### config.mk
export PLATFORM = asap7
export DESIGN_NAME = serial_clock_edge_detector
export DESIGN_NICKNAME = d
export VERILOG_FILES = /design/src/rtl/serial_clock_edge_detector.sv
export SDC_FILE = /design/constraint.sdc
export NUM_CORES = 1
export LEC_CHECK = 0
export BUFFER_PORTS_ARGS = -buffer_cell BUFx4_ASAP7_75t_R
export CAP_MARGIN = 0
export CELL_PAD_IN_SITES_DETAIL_PLACEMENT = 1
export CELL_PAD_IN_SITES_GLOBAL_PLACEMENT = 1
export CORE_MARGIN = 3
export CORE_UTILIZATION = 45
export CORNER = TC
export DETAILED_ROUTE_END_ITERATION = 10
export PLACE_DENSITY = 0.8
export SLEW_MARGIN = 20
export SYNTH_ARGS = -nofsm -noshare
export SYNTH_HDL_FRONTEND = slang
export SYNTH_SLANG_ARGS = --single-unit
### constraint.sdc
# times in ps, capacitances in fF
create_clock -name sys_clk -period 360 [get_ports sys_clk]
set_clock_uncertainty 5 [all_clocks]
set_input_delay 72 -clock sys_clk [delete_from_list [all_inputs] [get_ports sys_clk]]
set_output_delay 72 -clock sys_clk [all_outputs]
set_load 0.5 [all_outputs]
### src/rtl/serial_clock_edge_detector.sv
// Synchronises and deglitches an external serial clock and chip select, then issues
// single-cycle sample/shift strobes per SPI mode and tracks frame boundaries and bit count.
module serial_clock_edge_detector #(
  parameter int unsigned SYNC_STAGES = 2,
  parameter int unsigned FILTER_LEN  = 1,
  parameter int unsigned CPOL        = 0,
  parameter int unsigned CPHA        = 0,
  parameter int unsigned CNT_WIDTH   = 8
) (
  input  logic                 sys_clk,
  input  logic                 rst,
  input  logic                 enable,
  input  logic                 ser_clk_in,
  input  logic                 ser_cs_n_in,
  output logic                 read_sig,
  output logic                 write_sig,
  output logic                 frame_start,
  output logic                 frame_end,
  output logic                 cs_active,
  output logic [CNT_WIDTH-1:0] bit_cnt
);

  localparam int unsigned FCW        = $clog2(FILTER_LEN + 1);
  localparam int unsigned PRIME_LEN  = SYNC_STAGES + FILTER_LEN;
  localparam int unsigned PCW        = $clog2(PRIME_LEN + 1);
  localparam logic             IDLE_CLK   = 1'(CPOL);
  localparam logic [FCW-1:0]   FLT_LAST   = FCW'(FILTER_LEN - 1);
  localparam logic [PCW-1:0]   PRIME_DONE = PCW'(PRIME_LEN);
  localparam logic [CNT_WIDTH-1:0] CNT_MAX = '1;

  typedef enum logic [1:0] {
    ST_WAIT_RELEASE = 2'd0,
    ST_IDLE         = 2'd1,
    ST_ACTIVE       = 2'd2
  } state_e;

  state_e state_q, state_d;

  logic [SYNC_STAGES-1:0] clk_sync_q, clk_sync_d;
  logic [SYNC_STAGES-1:0] cs_sync_q, cs_sync_d;
  logic [FCW-1:0]         clk_fcnt_q, clk_fcnt_d;
  logic [FCW-1:0]         cs_fcnt_q, cs_fcnt_d;
  logic                   clk_filt_q, clk_filt_d;
  logic                   cs_filt_q, cs_filt_d;
  logic                   clk_prev_q, clk_prev_d;
  logic                   cs_prev_q, cs_prev_d;
  logic [PCW-1:0]         prime_cnt_q, prime_cnt_d;

  logic                   read_sig_q, read_sig_d;
  logic                   write_sig_q, write_sig_d;
  logic                   frame_start_q, frame_start_d;
  logic                   frame_end_q, frame_end_d;
  logic                   cs_active_q, cs_active_d;
  logic [CNT_WIDTH-1:0]   bit_cnt_q, bit_cnt_d;

  logic clk_synced_c, cs_synced_c;
  logic clk_lead_c, clk_trail_c, sample_edge_c, shift_edge_c;
  logic cs_fall_c, cs_rise_c;

  // Synchroniser chains and glitch filters
  always_comb begin
    clk_sync_d   = {clk_sync_q[SYNC_STAGES-2:0], ser_clk_in};
    cs_sync_d    = {cs_sync_q[SYNC_STAGES-2:0], ser_cs_n_in};
    clk_synced_c = clk_sync_q[SYNC_STAGES-1];
    cs_synced_c  = cs_sync_q[SYNC_STAGES-1];

    clk_filt_d = clk_filt_q;
    clk_fcnt_d = '0;
    if (clk_synced_c != clk_filt_q) begin
      if (clk_fcnt_q == FLT_LAST) clk_filt_d = clk_synced_c;
      else                        clk_fcnt_d = clk_fcnt_q + FCW'(1);
    end

    cs_filt_d = cs_filt_q;
    cs_fcnt_d = '0;
    if (cs_synced_c != cs_filt_q) begin
      if (cs_fcnt_q == FLT_LAST) cs_filt_d = cs_synced_c;
      else                       cs_fcnt_d = cs_fcnt_q + FCW'(1);
    end

    clk_prev_d = clk_filt_q;
    cs_prev_d  = cs_filt_q;

    // Filtered cs only reflects the real pin once the pipeline has flushed after reset
    prime_cnt_d = prime_cnt_q;
    if (prime_cnt_q != PRIME_DONE) prime_cnt_d = prime_cnt_q + PCW'(1);
  end

  always_comb begin
    clk_lead_c    = (clk_prev_q == IDLE_CLK) && (clk_filt_q != IDLE_CLK);
    clk_trail_c   = (clk_prev_q != IDLE_CLK) && (clk_filt_q == IDLE_CLK);
    sample_edge_c = (CPHA == 0) ? clk_lead_c : clk_trail_c;
    shift_edge_c  = (CPHA == 0) ? clk_trail_c : clk_lead_c;
    cs_fall_c     = cs_prev_q && !cs_filt_q;
    cs_rise_c     = !cs_prev_q && cs_filt_q;
  end

  // Frame FSM next-state and strobe generation
  always_comb begin
    state_d       = state_q;
    read_sig_d    = 1'b0;
    write_sig_d   = 1'b0;
    frame_start_d = 1'b0;
    frame_end_d   = 1'b0;
    bit_cnt_d     = bit_cnt_q;

    case (state_q)
      ST_WAIT_RELEASE: begin
        if (cs_filt_q && (prime_cnt_q == PRIME_DONE)) state_d = ST_IDLE;
      end
      ST_IDLE: begin
        if (cs_fall_c && enable) begin
          state_d       = ST_ACTIVE;
          frame_start_d = 1'b1;
          bit_cnt_d     = '0;
          write_sig_d   = (CPHA == 0);
        end
      end
      ST_ACTIVE: begin
        if (!enable) begin
          state_d     = ST_WAIT_RELEASE;
          frame_end_d = 1'b1;
        end else if (cs_rise_c) begin
          state_d     = ST_IDLE;
          frame_end_d = 1'b1;
        end else begin
          if (sample_edge_c) begin
            read_sig_d = 1'b1;
            if (bit_cnt_q != CNT_MAX) bit_cnt_d = bit_cnt_q + CNT_WIDTH'(1);
          end
          if (shift_edge_c) write_sig_d = 1'b1;
        end
      end
      default: state_d = ST_WAIT_RELEASE;
    endcase

    cs_active_d = (state_d == ST_ACTIVE);
  end

  always_ff @(posedge sys_clk or posedge rst) begin
    if (rst) begin
      state_q       <= ST_WAIT_RELEASE;
      clk_sync_q    <= {SYNC_STAGES{IDLE_CLK}};
      cs_sync_q     <= {SYNC_STAGES{1'b1}};
      clk_fcnt_q    <= '0;
      cs_fcnt_q     <= '0;
      clk_filt_q    <= IDLE_CLK;
      cs_filt_q     <= 1'b1;
      clk_prev_q    <= IDLE_CLK;
      cs_prev_q     <= 1'b1;
      prime_cnt_q   <= '0;
      read_sig_q    <= 1'b0;
      write_sig_q   <= 1'b0;
      frame_start_q <= 1'b0;
      frame_end_q   <= 1'b0;
      cs_active_q   <= 1'b0;
      bit_cnt_q     <= '0;
    end else begin
      state_q       <= state_d;
      clk_sync_q    <= clk_sync_d;
      cs_sync_q     <= cs_sync_d;
      clk_fcnt_q    <= clk_fcnt_d;
      cs_fcnt_q     <= cs_fcnt_d;
      clk_filt_q    <= clk_filt_d;
      cs_filt_q     <= cs_filt_d;
      clk_prev_q    <= clk_prev_d;
      cs_prev_q     <= cs_prev_d;
      prime_cnt_q   <= prime_cnt_d;
      read_sig_q    <= read_sig_d;
      write_sig_q   <= write_sig_d;
      frame_start_q <= frame_start_d;
      frame_end_q   <= frame_end_d;
      cs_active_q   <= cs_active_d;
      bit_cnt_q     <= bit_cnt_d;
    end
  end

  assign read_sig    = read_sig_q;
  assign write_sig   = write_sig_q;
  assign frame_start = frame_start_q;
  assign frame_end   = frame_end_q;
  assign cs_active   = cs_active_q;
  assign bit_cnt     = bit_cnt_q;

endmodule

Word-level counts from Yosys, hierarchy flattened
Index checks and enable logic that the tools add are counted.
{"block": "word_totals", "ff_bits": 27, "in_bits": 5, "output_inout_bits": 13, "elab_cells": 78}
{"block": "classes", "add_sub_neg": 4, "n_eq_ne": 13, "mux": 28, "n_bitwise": 4, "reduce_logical": 13}
{"cell": "8-bit two-way mux", "n": 5}
{"cell": "1-bit two-way mux", "n": 16}
{"cell": "8-bit one-hot mux with 2 select lines", "n": 1}
{"cell": "2-bit inequality test, second input constant", "n": 6}
{"cell": "8-bit by 1-bit adder with 8-bit output, second input constant", "n": 1}
{"cell": "2-bit two-way mux", "n": 4}
{"cell": "8-bit inequality test, second input constant", "n": 1}
{"cell": "2-bit == test, second input constant", "n": 3}
{"cell": "1-bit logical AND", "n": 6}
{"cell": "2-bit one-hot mux with 3 select lines", "n": 1}
{"cell": "6-bit AND reduction", "n": 1}
{"cell": "1-bit inverter", "n": 4}
{"cell": "2-bit AND reduction", "n": 2}
{"cell": "1-bit adder, second input constant", "n": 2}
{"cell": "2-bit by 1-bit adder with 2-bit output, second input constant", "n": 1}
{"cell": "2-bit by 1-bit == test with 1-bit output, second input constant", "n": 1}
{"cell": "1-bit logical NOT", "n": 2}
{"cell": "2-bit logical NOT", "n": 1}
{"cell": "1-bit inequality test", "n": 2}
{"cell": "1-bit one-hot mux with 2 select lines", "n": 1}
{"cell": "2-bit nonzero test", "n": 1}

Logic depth before layout (Yosys ltp)
Gate-level depths: netlist of the first run.
{"block": "depth", "word_depth": 6, "mapped_depth": 6, "ltp_nobuf": 5}

Least setup slack after synthesis of the first run
OpenSTA, ideal clock, no wires.
{"block": "synth_timing", "path_type": "reg2reg", "from": "register bit_cnt_q[0], in the netlist bit_cnt[0]", "to": "register bit_cnt_q[4], in the netlist bit_cnt[4]", "setup_ps": 18.8, "arrival_time_ps": 259.7, "required_ps": 336.2, "setup_slack_ps": 76.4, "path_stages_with_launch": 7, "n_path_buf": 1, "period_less_slack_ps": 283.6, "path_cell_list": "DFFASRHQNx1 BUFx6f OR5x1 OR4x1 AO31x2 NAND2x1 OA21x2"}
{"block": "synth_between", "elab_chain_cells": 6, "word_cells_on_any_way": 9, "classes_between": "add/sub: 1; eq/ne: 2; mux: 5; reduce/logical: 1"}
{"item": "start: declaration", "line_no": "54", "rtl": "logic [CNT_WIDTH-1:0] bit_cnt_q, bit_cnt_d;"}
{"item": "start signal: assignment", "line_no": "174", "rtl": "bit_cnt_q <= bit_cnt_d;"}
{"item": "8-bit by 1-bit adder with 8-bit output", "line_no": "129", "rtl": "if (bit_cnt_q != CNT_MAX) bit_cnt_d = bit_cnt_q + CNT_WIDTH'(1);"}
{"item": "8-bit two-way mux", "line_no": "129"}
{"item": "8-bit two-way mux", "line_no": "127", "rtl": "if (sample_edge_c) begin"}
{"item": "8-bit two-way mux", "line_no": "123", "rtl": "end else if (cs_rise_c) begin"}
{"item": "8-bit two-way mux", "line_no": "120", "rtl": "if (!enable) begin"}
{"item": "8-bit one-hot mux with 2 select lines", "line_no": "107", "rtl": "case (state_q)"}
Parallel ways exist; a longest one is shown, timed or not. The select of a mux whose other input is x is not followed.
A chain may end at the register's enable or synchronous reset.

Worst setup path after layout of the first run
Ends and elaborated chain as after synthesis.

==> metrics.txt, run 1 <==
status finished, final reports clean; PostCTS Resize Cnt 0; DRC Markers 0; Distinct cells, synth 25; core region area roughly 31 sq um; clk slew on worst S/H paths ~43 ps; clock root buffer BUFx2; io pins 18; DR vias/cell ~5.4; layer with the highest usage M2; Placed Instance Area 19.4 sq um; CTS tree built; design area 19.7 sq um; nets about 150; Most used DFF post-synth DFFASRHQNx1; final setup TNS 0 ps; Max stage delay on crit path between 80 and 90 ps; antenna viol nets, final 0; M2 usage approximately 5.7%; CTS Buf Count 3; Routed WL 309 microns; Starting Density approximately half; R2R depth 5; Seq cells post-synth 24; DRT M2 WL 113 microns; row cnt 20; final setup violation count 0; M4 usage just over 2%; final core occ approximately 63%; Fmax about 3.3 GHz; final slew viol count 0; die width between 10 and 15 microns; CTS HTree Levels 1; total grt overflow 0; peak supply drop just over 0.003 V; via count about 1,000; DR WL M3 approximately 140 microns; worst-path cell chain OR5x1 > OR4x1 > AO31x2 > NAND2x1 > OA21x2; CTS max path bufs 2; Syn Std Cell Area around 16 sq um; post-DP HPWL ~250 microns; Final Cycle Share roughly 84%; Pre-antenna DRT Iters 2; slowest stage cell, crit path DFFASRHQNx1; Ys Warns 1; crit start category flop; hold buffer count at CTS 0; Max transition margin roughly 54%; top cell type's share of synthesized area between 50% and 60%; Synth Instances between 100 and 150; Antenna diodes 0; area delta synth->final 26.5%; Async SR Flop Fraction 100%; Post-CTS Setup Repair Bufs 0; final hold violations 0; largest cells by area after synthesis DFFASRHQNx1 58%, INVx1 7.3%, NAND2x1 4.5%; hold path depth 1; max-cap violations 0; crit end category flop; aggregate global-route resource usage 2.84%; setup repair after global routing missed its margin no; Lkg Pwr between 10 and 15 nW; pin count of the biggest net entering global routing 18; top cells by count, synth 26 x INVx1, 24 x DFFASRHQNx1, 8 x NAND2x1, 7 x AO21x1, 5 x AND3x1; grt M3 use between 5 and 6%; Worst Path Required about 400 ps; DIE HEIGHT about 12 microns; CP max FO 7; I/O Buffers 17; worst-margin pin slew about 150 ps; DR iter-0 viols 17; wire length per cell about 1.7 microns; Placer Congestion roughly 0.48; number of global-route vias before repair slightly above 1,000; post-synthesis sequential area ratio between 50% and 60%; worst path arrival time between 300 and 400 ps; Clk Latency, worst-skew pair between 40 and 50 ps; total clock sinks 24; first-pass GRT wire length just over 500 microns; final critical path time including I/O delays and setup between 300 and 400 ps; CP Class reg -> reg; share of post-route cells with drive strength above 1 between 20% and 30%; M4 routed WL ~40 microns; cell accounting for the most synthesized area DFFASRHQNx1; min-delay worst type in -> reg; Synth Area per Inst 0.154 sq um; most common cell in the netlist INVx1; power density cells 5490 nW/um^2; die area between 100 and 150 sq um
-- critical path, delay by kind of cell, from the launching register on --
family          cells  cell delay [ps]
compound gates      2               60
flops               1               87
simple gates        3              137
-- per-layer routing --
layer,share of wire [%],vias up
M4,13,8
M2,37,573
M3,46,41
M6,0,0
M1,-,383
M7,0,-
M5,4.2,0
-- path summary, 6_finish.rpt --
check | from | endpoint | slack (ps)
worst max-delay path | bit_cnt[0] | bit_cnt[4] | 58
worst min-delay path | ser_clk_in | clk_sync_q[0] | 17
worst max register to register | bit_cnt[0] | bit_cnt[4] | 58
worst min register to register | clk_sync_q[1] | clk_filt_q | 37
max in group asynchronous | rst | bit_cnt[0] | 214
min in group asynchronous | rst | clk_sync_q[0] | 51
-- cell families (layout without fill, tap and decap cells) --
| group | after synthesis | in the layout | synth area share [%] |
|---|---|---|---|
| DFF | 24 | 24 | 58.3 |
| buffers and inverters | 27 | 48 | 8.22 |
| and+or+nand+nor | 30 | 30 | 19.7 |
| other | 1 | 24 | 0.280 |
| AOI/OAI and AO/OA | 19 | 19 | 13.5 |
-- report_power, final --
part           internal (mW)  switching, mW
logic                0.00602        0.00870
clock network        0.00986         0.0245
registers             0.0563        0.00295
total                 0.0722         0.0362
-- layout by cell type (no fill, tap or decap), types with 3 or more instances in the layout --
master,synthesis,routed
AND2x2,3,3
AND3x1,5,5
AO21x1,7,7
AOI21x1,3,3
BUFx2,0,3
BUFx4,0,17
DFFASRHQNx1,24,24
INVx1,26,26
NAND2x1,8,8
OA21x2,3,3
TIEHIx1,1,24
-- registers in the layout (all words and copies together), names as in the netlist --
signal,cells
read_sig,1
bit_cnt,8
frame_end,1
clk_sync_q,2
cs_active,1
cs_sync_q,2
cs_filt_q,1
frame_start,1
state_q,1
clk_prev_q,1
write_sig,1
clk_filt_q,1
cs_prev_q,1
prime_cnt_q,2
-- cell type report --
class	count	area (sq um)
repair buffers	18	1.82
fillers	251	11.8
clock buffers	3	0.219
tie cells	24	1.05
multi-input cells	49	5.18
clock inverters	1	0.0729
inverters	26	1.14
well taps	40	1.17
flip-flops and latches	24	9.10
-- per-stage QoR --
stage	setup slack (ps)	hold slack, ps	cells	total power [mW]
4_1_cts	57.8	15.5	185	0.109
6_report	57.7	16.5	185	0.108
3_3_place_gp	68.6	42.1	181	0.0756
5_1_grt	49.1	12.3	185	0.113
3_5_place_dp	63.2	42.8	181	0.0761
2_1_floorplan	76.4	41.6	124	0.0711
No activity file was read; power rests on OpenSTA's default activity.
==> run 2: changes to the inputs <==
- clock period: 360 -> 280 ps (I/O delays scaled with it)
==> metrics.txt, run 2 (same netlist as run 1, synthesis figures left out) <==
status finished, final reports clean; Routed WL between 300 and 400 microns; CP max FO 7; clock root buffer BUFx2; Max transition margin between 70% and 80%; number of global-route vias before repair ~1,000; nets 158; final hold violations 0; CTS HTree Levels 1; worst-margin pin slew ~96 ps; Antenna diodes 0; slack of the critical path between 10 and 15 ps; min-delay worst type in -> reg; first-pass GRT wire length 509 microns; die area about 140 sq um; Clk Latency, worst-skew pair 49 ps; Starting Density between 40% and 50%; DR iter-0 viols 4; dpl ws about 15 ps; area delta synth->final 29.9%; I/O Buffers 17; CTS tree built; final setup violation count 0; DRC Markers 0; wire length per cell around 1.6 microns; share of post-route cells with drive strength above 1 between 20% and 30%; row cnt 20; via count 1,033; Post-CTS Setup Repair Bufs 0; final slew viol count 0; final setup TNS 0 ps; power density cells 6740 nW/um^2; final hold slack approximately 5.0 ps; antenna viol nets, final 0; clk slew on worst S/H paths 38 ps; hold buffer count at CTS 0; total grt overflow 0; DRT M2 WL around 110 microns; worst path arrival time roughly 300 ps; core region area between 30 and 40 sq um; io pins 18; total clock sinks 24; M4 routed WL ~45 microns; DR vias/cell approximately 5.4; setup repair after global routing missed its margin no; CTS Buf Count 3; PostCTS Resize Cnt 0; Placer Congestion 0.489; crit start category flop; crit end category flop; Fmax approximately 3.7 GHz; peak supply drop about 0.0047 V; flip-flop count of the largest register after layout 8; final critical path time including I/O delays and setup approximately 270 ps; aggregate global-route resource usage between 2 and 3%; max-cap violations 0; Pre-antenna DRT Iters 2; die width between 10 and 15 microns; Fill cells 240; CTS max path bufs 2; post-DP HPWL 264 microns; Worst Path Required roughly 310 ps; commonest non-fill, non-tap cell in the layout INVx1; pin count of the biggest net entering global routing 16; DR WL M3 between 100 and 150 microns; Lkg Pwr approximately 15 nW; commonest non-fill, non-tap cells in the layout 26 x INVx1, 24 x DFFASRHQNx1, 24 x TIEHIx1, 17 x BUFx4, 8 x NAND2x1; Final Cycle Share between 90 and 100%; CP Class reg -> reg; DIE HEIGHT roughly 12 microns
-- run 2: cell types whose count changed in the layout (fill, tap and decap cells not counted) --
cell / previous run / this run
BUFx2: 3 / 4
BUFx3: 1 / 7
INVx3: 1 / 0
-- run 2: path summary, 6_finish.rpt --
check | slack [ps] | from | to | depth (start not counted)
max | 12 | bit_cnt[3] | bit_cnt[4] | 5
min | 5 | ser_clk_in | clk_sync_q[0] | 1
max reg2reg | 12 | bit_cnt[3] | bit_cnt[4] | 5
min reg2reg | 40 | clk_sync_q[1] | clk_filt_q | 1
max in group asynchronous | 168 | rst | frame_start | 3
min in group asynchronous | 22 | rst | state_q[0] | 2
-- run 2: critical path: stages, from the launching register on --
cell and delay, ps:
DFFASRHQNx1 71, OR5x1 54, OR4x1 45, AO31x2 36, NAND2x1 21, OA21x2 23
-- run 2: metal layers --
metal | global-route usage, % | vias to the layer above | share of wire [%]
M4 | 2.07 | 9 | 14
M7 | 0 | - | 0
M1 | - | 396 | -
M2 | 5.53 | 578 | 35
M5 | 1.11 | 0 | 3.5
M3 | 5.50 | 50 | 47
M6 | 0 | 0 | 0
-- run 2: power by group --
group	internal, mW	switching (mW)	total (mW)
registers	0.0725	0.00240	0.0749
logic	0.00942	0.0131	0.0225
clock network	0.0113	0.0280	0.0393
-- run 2: layout make-up --
| class | instances | area [sq um] | area share [%] |
|---|---|---|---|
| multi-input cells | 49 | 5.18 | 25.5 |
| tie cells | 24 | 1.05 | 5.18 |
| repair buffers | 25 | 2.42 | 11.9 |
| clock buffers | 3 | 0.219 | 1.08 |
| inverters | 26 | 1.14 | 5.61 |
| well taps | 40 | 1.17 | 5.76 |
| flip-flops and latches | 24 | 9.10 | 44.9 |
-- run 2: metrics by stage --
stage	total power [mW]	std cells	area, sq um	util [%]
2_1_floorplan	0.0915	124	16.6	-
3_3_place_gp	0.0991	187	20.0	63.4
3_5_place_dp	0.0997	187	20.0	63.4
4_1_cts	0.138	190	20.2	64.1
5_1_grt	0.142	191	20.3	64.4
6_report	0.137	191	20.3	64.4
